`src/rtl/keypad_pkg.sv`:
```
// keypad_pkg: shared definitions for the 4x4 keypad scanner.
//   - kp_state_e : scanner FSM states
//   - KP_ROWS / KP_COLS / KP_CODE_W : matrix geometry and key code width
//   - kp_code()      : forms the key code {row_idx, col_idx}
//   - kp_oh2idx()    : one-hot row vector to row index
//   - kp_is_onehot() : true when exactly one bit of a row sample is set
package keypad_pkg;

    localparam int KP_ROWS   = 4;
    localparam int KP_COLS   = 4;
    localparam int KP_CODE_W = 4;

    typedef enum logic [1:0] {
        SCAN     = 2'd0,
        DEBOUNCE = 2'd1,
        EMIT     = 2'd2,
        RELEASE  = 2'd3
    } kp_state_e;

    function automatic logic [KP_CODE_W-1:0] kp_code(input logic [1:0] row_idx,
                                                     input logic [1:0] col_idx);
        return {row_idx, col_idx};
    endfunction

    function automatic logic [1:0] kp_oh2idx(input logic [KP_ROWS-1:0] oh);
        logic [1:0] idx;
        idx = 2'd0;
        for (int i = 0; i < KP_ROWS; i++) begin
            if (oh[i]) idx = 2'(i);
        end
        return idx;
    endfunction

    function automatic logic kp_is_onehot(input logic [KP_ROWS-1:0] v);
        return (v != '0) && ((v & (v - 4'd1)) == '0);
    endfunction

endpackage

```
`src/rtl/keypad_debounce.sv`:
```
// keypad_debounce: counts consecutive cycles in which 'match' is high.
// Shared by the press (DEBOUNCE) and release (RELEASE) phases of the scanner.
// Ports:
//   clk   in  clock
//   reset in  synchronous active-high reset
//   match in  current sample agrees with the wanted level
//   clear in  force the count back to zero
//   done  out combinational: this cycle is the CYCLES-th consecutive match
module keypad_debounce #(
    parameter int CYCLES = 16
) (
    input  logic clk,
    input  logic reset,
    input  logic match,
    input  logic clear,
    output logic done
);

    localparam int CW = $clog2(CYCLES + 1);
    localparam logic [CW-1:0] LAST = CW'(CYCLES - 1);
    localparam logic [CW-1:0] FULL = CW'(CYCLES);

    logic [CW-1:0] cnt_q, cnt_d;

    // Saturates at CYCLES so a held level can never wrap the counter.
    always_comb begin
        cnt_d = cnt_q;
        if (clear || !match) begin
            cnt_d = '0;
        end else if (cnt_q != FULL) begin
            cnt_d = cnt_q + CW'(1);
        end
    end

    always_ff @(posedge clk) begin
        if (reset) cnt_q <= '0;
        else       cnt_q <= cnt_d;
    end

    // Fires on the match cycle that completes the run, so the FSM can leave
    // the phase on the very next edge.
    assign done = match && !clear && (cnt_q == LAST);

endmodule

```
`src/rtl/keypad_scanner.sv`:
```
// keypad_scanner: scans a 4x4 matrix keypad, debounces press and release,
// and emits one single-cycle din/din_valid code per physical keypress.
// Key code is {row_idx, col_idx}.
// Ports:
//   clk        in  clock
//   reset      in  synchronous active-high reset
//   row_sense  in  [3:0] row return lines, active-high
//   col_drive  out [3:0] one-hot column drive, active-high
//   din        out [3:0] key code, qualify with din_valid
//   din_valid  out one-cycle pulse per accepted keypress
//   ghost_err  out one-cycle pulse when a scan sample shows >1 row high
// Configuration macro: KEYPAD_SYNC_EN -- when defined, row_sense goes through
// a 2-flop synchronizer and each column dwell grows by 2 cycles.
// Handshake: din_valid is a pure one-cycle strobe with no ready/back-pressure;
// din is meaningful only in the cycle din_valid is high and holds afterwards.
// Debug: state_dbg carries the current FSM state for checkers.
module keypad_scanner
    import keypad_pkg::*;
#(
    parameter int SCAN_CYCLES     = 4,
    parameter int DEBOUNCE_CYCLES = 16
) (
    input  logic                 clk,
    input  logic                 reset,
    input  logic [KP_ROWS-1:0]   row_sense,
    output logic [KP_COLS-1:0]   col_drive,
    output logic [KP_CODE_W-1:0] din,
    output logic                 din_valid,
    output logic                 ghost_err
);

    logic [KP_ROWS-1:0] row_s;

`ifdef KEYPAD_SYNC_EN
    // Two extra dwell cycles let the synchronizer catch up with a column change.
    localparam int DWELL = SCAN_CYCLES + 2;
    logic [KP_ROWS-1:0] sync1_q, sync2_q;

    always_ff @(posedge clk) begin
        if (reset) begin
            sync1_q <= '0;
            sync2_q <= '0;
        end else begin
            sync1_q <= row_sense;
            sync2_q <= sync1_q;
        end
    end
    assign row_s = sync2_q;
`else
    localparam int DWELL = SCAN_CYCLES;
    assign row_s = row_sense;
`endif

    localparam int DW_W = $clog2(DWELL);
    localparam logic [DW_W-1:0] DWELL_LAST = DW_W'(DWELL - 1);

    kp_state_e                state_q, state_d;
    logic [1:0]               col_q, col_d;
    logic [DW_W-1:0]          dwell_q, dwell_d;
    logic [KP_ROWS-1:0]       row_oh_q, row_oh_d;
    logic [KP_CODE_W-1:0]     din_q, din_d;
    logic                     valid_q, valid_d;
    logic                     ghost_q, ghost_d;
    logic                     db_match, db_clear, db_done;
    kp_state_e                state_dbg;

    assign state_dbg = state_q;

    // Counter only runs in the two phases that need it; elsewhere it is held
    // at zero so each phase starts from a fresh count.
    assign db_clear = (state_q != DEBOUNCE) && (state_q != RELEASE);

    keypad_debounce #(
        .CYCLES(DEBOUNCE_CYCLES)
    ) u_debounce (
        .clk   (clk),
        .reset (reset),
        .match (db_match),
        .clear (db_clear),
        .done  (db_done)
    );

    always_comb begin
        state_d  = state_q;
        col_d    = col_q;
        dwell_d  = dwell_q;
        row_oh_d = row_oh_q;
        din_d    = din_q;
        valid_d  = 1'b0;
        ghost_d  = 1'b0;
        db_match = 1'b0;
        unique case (state_q)
            SCAN: begin
                if (dwell_q == DWELL_LAST) begin
                    dwell_d = '0;
                    if (row_s == '0) begin
                        col_d = col_q + 2'd1;
                    end else if (kp_is_onehot(row_s)) begin
                        // Hold this column; row is remembered for debounce.
                        row_oh_d = row_s;
                        state_d  = DEBOUNCE;
                    end else begin
                        ghost_d = 1'b1;
                        col_d   = col_q + 2'd1;
                    end
                end else begin
                    dwell_d = dwell_q + DW_W'(1);
                end
            end
            DEBOUNCE: begin
                db_match = (row_s == row_oh_q);
                if (!db_match) begin
                    state_d = SCAN;
                    col_d   = col_q + 2'd1;
                    dwell_d = '0;
                end else if (db_done) begin
                    state_d = EMIT;
                end
            end
            EMIT: begin
                din_d   = kp_code(kp_oh2idx(row_oh_q), col_q);
                valid_d = 1'b1;
                state_d = RELEASE;
            end
            RELEASE: begin
                db_match = (row_s == '0);
                if (db_done) begin
                    state_d = SCAN;
                    col_d   = col_q + 2'd1;
                    dwell_d = '0;
                end
            end
            default: begin
                state_d = SCAN;
            end
        endcase
    end

    always_ff @(posedge clk) begin
        if (reset) begin
            state_q  <= SCAN;
            col_q    <= 2'd0;
            dwell_q  <= '0;
            row_oh_q <= '0;
            din_q    <= '0;
            valid_q  <= 1'b0;
            ghost_q  <= 1'b0;
        end else begin
            state_q  <= state_d;
            col_q    <= col_d;
            dwell_q  <= dwell_d;
            row_oh_q <= row_oh_d;
            din_q    <= din_d;
            valid_q  <= valid_d;
            ghost_q  <= ghost_d;
        end
    end

    // Decoded from a 2-bit index, so the drive is one-hot by construction.
    assign col_drive = 4'b0001 << col_q;
    assign din       = din_q;
    assign din_valid = valid_q;
    assign ghost_err = ghost_q;

endmodule

```
`config.mk`:
```
export PLATFORM = ihp-sg13g2
export DESIGN_NAME = keypad_scanner
export DESIGN_NICKNAME = d
export VERILOG_FILES = /design/src/rtl/keypad_pkg.sv /design/src/rtl/keypad_debounce.sv /design/src/rtl/keypad_scanner.sv
export SDC_FILE = /design/constraint.sdc
export NUM_CORES = 1
export LEC_CHECK = 0
export ABC_AREA = 1
export BUFFER_PORTS_ARGS = -buffer_cell sg13g2_buf_2
export CAP_MARGIN = 0
export CORE_MARGIN = 17
export CORE_UTILIZATION = 47
export CTS_BUF_LIST = sg13g2_buf_4
export CTS_CLUSTER_DIAMETER = 40
export CTS_CLUSTER_SIZE = 7
export DETAILED_ROUTE_END_ITERATION = 8
export PLACE_DENSITY = 0.71
export SLEW_MARGIN = 20
export SYNTH_ARGS = -nofsm -noshare
export SYNTH_HDL_FRONTEND = slang
export SYNTH_HIERARCHICAL = 1
export SYNTH_SLANG_ARGS = --single-unit
export TNS_END_PERCENT = 20
```
`constraint.sdc`:
```
create_clock -name clk -period 1.9 [get_ports clk]
set_input_delay 0.095 -clock clk [delete_from_list [all_inputs] [get_ports clk]]
set_output_delay 0.095 -clock clk [all_outputs]
set_load 0.02 [all_outputs]
```
Word level (Yosys, flattened, before mapping). Index checks and enable logic that the tools add are counted.

Add/sub/neg operators: 4. Equality and inequality tests: 16. Shift-type cells: 1. Mux-type cells: 22. Bitwise operators: 4. Reduce and logical (&&, ||, !) cells: 18.

Operators with widths (count): 2-bit two-way mux (15); 2-bit != test, second input constant (6); 2-bit one-hot mux with 3 select lines (2); 5-bit AND reduction (2); 4-bit logical NOT (2); 2-bit one-hot mux with 4 select lines (1); 2-bit == test, second input constant (3); 3-bit != test, second input constant (2); 5-bit by 1-bit adder with 5-bit output, second input constant (1); 5-bit by 4-bit == test with 1-bit output, second input constant (1); 5-bit != test, second input constant (1); 2-bit by 1-bit adder with 2-bit output, second input constant (2); 4-bit AND (1); 4-bit == test (1); 1-bit logical AND (4); 4-bit AND reduction (1); 4-bit nonzero test (1); 4-bit OR reduction (1); 1-bit by 2-bit << shifter with 4-bit output, first input constant (1); 4-bit by 1-bit subtractor with 4-bit output, second input constant (1); 1-bit two-way mux (3); 1-bit NOT (3); 3-bit AND reduction (1); 3-bit nonzero test (1); other kinds (7) (8).

Register bits: 21. Input port bits: 6. Output and inout bits: 10.

Depth between registers and ports, before layout.
Depth in word-level cells: 8. Gate-level depth with buffers: 16. Gate-level depth less buffers: 16.

Modules after synthesis. Netlist, hierarchy kept.

By module, submodules not included: keypad_scanner (times used 1, cells each 125, area each 1649.3 um^2, seq. area each 783.8 um^2); keypad_debounce (times used 1, cells each 27, area each 430.0 um^2, seq. area each 244.9 um^2).

Worst setup path before layout. No wires, ideal clock.

Path type: reg2reg. Start: reg state_q[0], in the netlist state_dbg[0]. End: reg col_q[0]. Data arrival time: 1191 ps. Required time: 1779 ps. Slack: 589 ps. Cell stages (with the launch flop): 15. Path buffers: 0. Cell sequence: dfrbpq_1 -> inv_1 -> nor2_1 -> o21ai_1 -> nand2b_1 -> o21ai_1 -> inv_1 -> nor3_1 -> nor2_1 -> inv_1 -> nand2_1 -> nor2_2 -> nand2_1 -> nand2_1 -> nor2b_1.

Longest elaborated chain between the ends: 7.

RTL lines: start: declaration (RTL line keypad_scanner.sv:57) `kp_state_e state_q, state_d;`; start signal: assignment (RTL line keypad_scanner.sv:149) `state_q <= state_d;`; 2-bit by 1-bit != test with 1-bit output / 2-bit != test (equally long branches) (RTL line keypad_scanner.sv:71) `assign db_clear = (state_q != DEBOUNCE) && (state_q != RELEASE);`; 1-bit logical AND (*) (RTL line keypad_scanner.sv:71); net db_clear (RTL line keypad_scanner.sv:64) `logic db_match, db_clear, db_done;`; 1-bit logical NOT (*) (RTL line keypad_debounce.sv:42) `assign done = match && !clear && (cnt_q == LAST);`; 1-bit logical AND (*) (2 in a row) (RTL line keypad_debounce.sv:42); net db_done (RTL line keypad_scanner.sv:64); 2-bit != test (no line) (*); 5-bit AND reduction (no line) (*); end signal: assignment (RTL line keypad_scanner.sv:150) `col_q <= col_d;`; end: declaration (RTL line keypad_scanner.sv:58) `logic [1:0] col_q, col_d;`.

The timed path passes the listed nets; every way through them passes the cells marked *. A chain may end at the register's enable or synchronous reset.

Worst setup path after layout.
Start: reg state_q[0], in the netlist state_dbg[0]. End: reg col_q[1].

Same word-level chain as after synthesis.

==> summary by stage <==
Run status
The run finished with clean final reports.

Finish
The net total in the final layout is 200. From synthesis to final layout, the design area changed by 17.8%. The fraction of final layout cells sized beyond drive strength 1 is 14.9%. The final antenna diode count is 0.

Worst setup path
The peak per-stage delay on the critical path is between 0.2 and 0.25 ns. Data on the critical path is required at its endpoint by 1.97 ns. The slowest stage of the critical path is the sg13g2_dfrbpq_1 cell. Walking the worst path, the cells encountered are inv_1, nor2_1, o21ai_1, nand2b_1, o21ai_1, inv_1, nor3_1, nor2_1, inv_1, nand2_1, nor2_2, nand2_1, nand2_1, nor2b_1. The largest delay contributor family on the critical path is simple AND/OR/NAND/NOR gates. The critical path in this run is classified as reg -> reg. In this run the worst path has a maximum fanout of 6. The sort of element at the start of the critical path is a flop. STA classifies the critical path endpoint as a flop. The critical path arrival is 1.62 ns.

Together, buffers and inverters on the worst path number 3.

Power
The power density over the cells is around 360 mW/mm². The proportion of total power due to net switching is roughly 17%. VDD sags by at most roughly 4.6 mV.

In this run, the combinational gates consume between 7 and 8% of the power. The analysis attributes to net switching a power of approximately 0.15 mW. Per report_power, the sequential group accounts for 69.5% of the total.

The internal cell power is 0.736 mW. The leakage power figure is 115 nW. The power share of the clock group is 23.1%.

CTS
The post-cts sizing count is 0. The number of sinks driven by the clock tree is 21. TritonCTS built the clock tree. The clock passes through at most 2 buffers.

The clock-pin slew of the registers on the worst-case setup and hold paths is 0.04 ns. The H-tree was split into 2 levels. The count of hold buffers inserted by post-cts repair is 0.

The TritonCTS buffer count is 5. The post-CTS setup repair buffer count is 0. The clock insertion delay at the later pin of the skew report is 0.19 ns.

The cell sitting at the root of the clock tree is a sg13g2_buf_4.

Min path
The worst min-delay path class is in -> reg.

Logic synthesis
The proportion of synthesized chip area in sequential cells is 49.5%. The mapped netlist covers 0.00208 mm². Summing the areas of all compound-gate instances in the mapped netlist gives 6.98% of the synthesized area. After Yosys synthesis, XOR and XNOR cells account for 1.40% of the synthesized area. In this run, synthesis produced a sequential element count of 21.

The simple logic cell fraction of the synthesized area is between 30% and 40%. The average instance in the mapped netlist occupies 13.7 µm². After synthesis, the largest family of logic cells by area is simple AND/OR/NAND/NOR gates. The instance count of the mapped netlist is 152.

The multiplexer share of the synthesized area is 0%. During synthesis, Yosys emitted a total of 4 warnings. The count of unique library cells instantiated by Yosys is 21.

Placement
The number of buffers added on ports is 15. Routability-driven placement finished with a final weighted congestion of around 0.50. At the placement stage, the worst setup path has a slack of 0.396 ns. After legalization and detailed placement, the total HPWL measured 2770 µm.

Timing
The number of setup violations in the final report is 0. Setup repair after global routing left no endpoint under its margin. The count of pins over their slew limit was 0. The number of max-fanout violations in the final report is 0. The sum of negative setup slack is 0 ns. The number of hold violations in the final report was 0. For the pin with the worst max-slew slack, the measured transition is about 0.20 ns. After layout, the worst setup slack is approximately 0.36 ns.

The peak clock frequency supported by timing is 0.648 GHz. Of the available clock period, the critical path in the final layout requires 81.2%. The headroom to the max-slew limit is slightly above 90%.

The worst path needs approximately 1.5 ns of the cycle, external delays included. The post-route clock skew is 0.00587 ns.

Die
The core outline area is about 0.0042 mm². 16 I/O pins were placed. For this floorplan the total number of well-tap instances is 0. From left edge to right edge, the die measures 101 µm.

The floorplan step defined a die boundary enclosing 0.0101 mm². The die extent in y is slightly above 100 µm. The initial utilization of the core area, before any placement, comes to 49.2%. The number of standard-cell rows in the floorplan is 17.

Routing
For this run, the detailed router's first-pass iteration total came to 4. Dividing the detail-routed wire length by the instance count gives about 18 µm. Wires add up to 3450 µm. The ratio of routed vias to standard cells is 5.06. In this run, the number of DRC markers left after iteration 0 of detailed routing was 65.

The count of nets left with antenna violations once routing finished came out at 0. For this run, design rule violations remaining after detail routing come to 0. The routed layout has between 900 and 1000 vias.

Global routing
Global routing used 5.69% of the available tracks. The number of global-route vias before repair is 1048. The maximum number of pins on one net before global-route repair is 9. The global-route wire length before repair is 6090 µm. The total overflow left after global routing is 0. The number of antenna violations at the first check in global routing came to 0.

Run
The tool flagged a number of max-cap violations equal to 0.
cell families (layout without fill, tap and decap cells):
logic type | Yosys count | count (layout)
simple gates | 88 | 88
buf+inv | 23 | 47
flops | 21 | 21
compound gates | 16 | 16
other cells | 2 | 21
xor+xnor | 2 | 2
per-stage QoR:
step | instances | instance area, µm² | hold WS [ns] | total power [mW] | utilization (%)
6_report | 195 | 2450 | 0.0301 | 0.887 | 58.0
5_1_grt | 195 | 2450 | 0.0221 | 0.926 | 58.0
4_1_cts | 195 | 2450 | 0.0232 | 0.894 | 58.0
3_5_place_dp | 187 | 2360 | 0.230 | 0.689 | 55.9
3_3_place_gp | 187 | 2360 | 0.231 | 0.686 | 55.9
2_1_floorplan | 171 | 2220 | 0.213 | 0.667 | -
worst paths after layout:
kind                       start                   to  slack, ns  cells past startpoint
max                 state_dbg[0]             col_q[1]       0.36                     14
min                        reset         state_dbg[1]       0.03                      2
max reg2reg         state_dbg[0]             col_q[1]       0.36                     14
min reg2reg  u_debounce/cnt_q[0]  u_debounce/cnt_q[0]       0.30                      1
power groups by stage:
stage          combinational, mW  clock (mW)  sequential, mW
6_report                  0.0650       0.205           0.617
5_1_grt                   0.0754       0.234           0.617
4_1_cts                   0.0644       0.213           0.617
3_5_place_dp              0.0640           0           0.625
3_3_place_gp              0.0622           0           0.624
2_1_floorplan             0.0441           0           0.623
placed cells by master (no fill, tap or decap):
| cell | count |
|---|---|
| sg13g2_nand2b_1 | 2 |
| sg13g2_dfrbpq_1 | 21 |
| sg13g2_nor2_1 | 29 |
| sg13g2_a21oi_1 | 8 |
| sg13g2_o21ai_1 | 8 |
| sg13g2_nor2b_1 | 2 |
| sg13g2_nand2_2 | 2 |
| sg13g2_and3_1 | 1 |
| sg13g2_nand3_1 | 8 |
| sg13g2_buf_2 | 15 |
| sg13g2_buf_1 | 2 |
| sg13g2_inv_2 | 2 |
| sg13g2_tiehi | 21 |
| sg13g2_nor2_2 | 3 |
| sg13g2_nor3_2 | 1 |
| sg13g2_nand3b_1 | 1 |
| sg13g2_nand2_1 | 23 |
| sg13g2_buf_4 | 5 |
| sg13g2_inv_1 | 23 |
| sg13g2_and2_1 | 1 |
| sg13g2_nor2b_2 | 1 |
| sg13g2_nor3_1 | 14 |
| sg13g2_xnor2_1 | 2 |
registers in the layout, indices dropped and copies added, names as in the netlist:
signal / flops
u_debounce/cnt_q: 5
din: 4
col_q: 2
row_oh_q: 4
ghost_err: 1
state_dbg: 2
dwell_q: 2
din_valid: 1
area by class of cell:
| class | count | area (µm²) |
|---|---|---|
| sequential | 21 | 1030 |
| clock inverter | 3 | 16.3 |
| fill | 259 | 1780 |
| timing repair buffer | 17 | 151 |
| tie | 21 | 152 |
| inverter | 22 | 123 |
| multi-input combinational | 106 | 905 |
| clock buffer | 5 | 72.6 |
layer usage:
metal | track usage [%] | up-vias | wire length, µm
Metal1 | - | 559 | -
Metal2 | 14.8 | 418 | 1890
Metal3 | 8.67 | 10 | 1490
Metal4 | 0 | 0 | 67
Metal5 | 0 | - | 0
cell usage after synthesis:
master	instances	share of area [%]
sg13g2_inv_1	20	5.2
sg13g2_buf_1	1	0.35
sg13g2_a21oi_1	8	3.5
sg13g2_nand2_1	23	8.0
sg13g2_o21ai_1	8	3.5
sg13g2_nand2b_1	2	0.87
sg13g2_nor2_2	3	1.6
sg13g2_and2_1	1	0.44
sg13g2_nor2b_2	1	0.61
sg13g2_nor3_2	1	0.79
sg13g2_dfrbpq_1	21	49
sg13g2_inv_2	2	0.70
sg13g2_nor2_1	29	10
sg13g2_xnor2_1	2	1.4
sg13g2_and3_1	1	0.61
sg13g2_nand2_2	2	1.0
sg13g2_tiehi	2	0.70
sg13g2_nand3b_1	1	0.61
sg13g2_nand3_1	8	3.5
sg13g2_nor2b_1	2	0.87
sg13g2_nor3_1	14	6.1
Power figures use the tool's default switching activity.
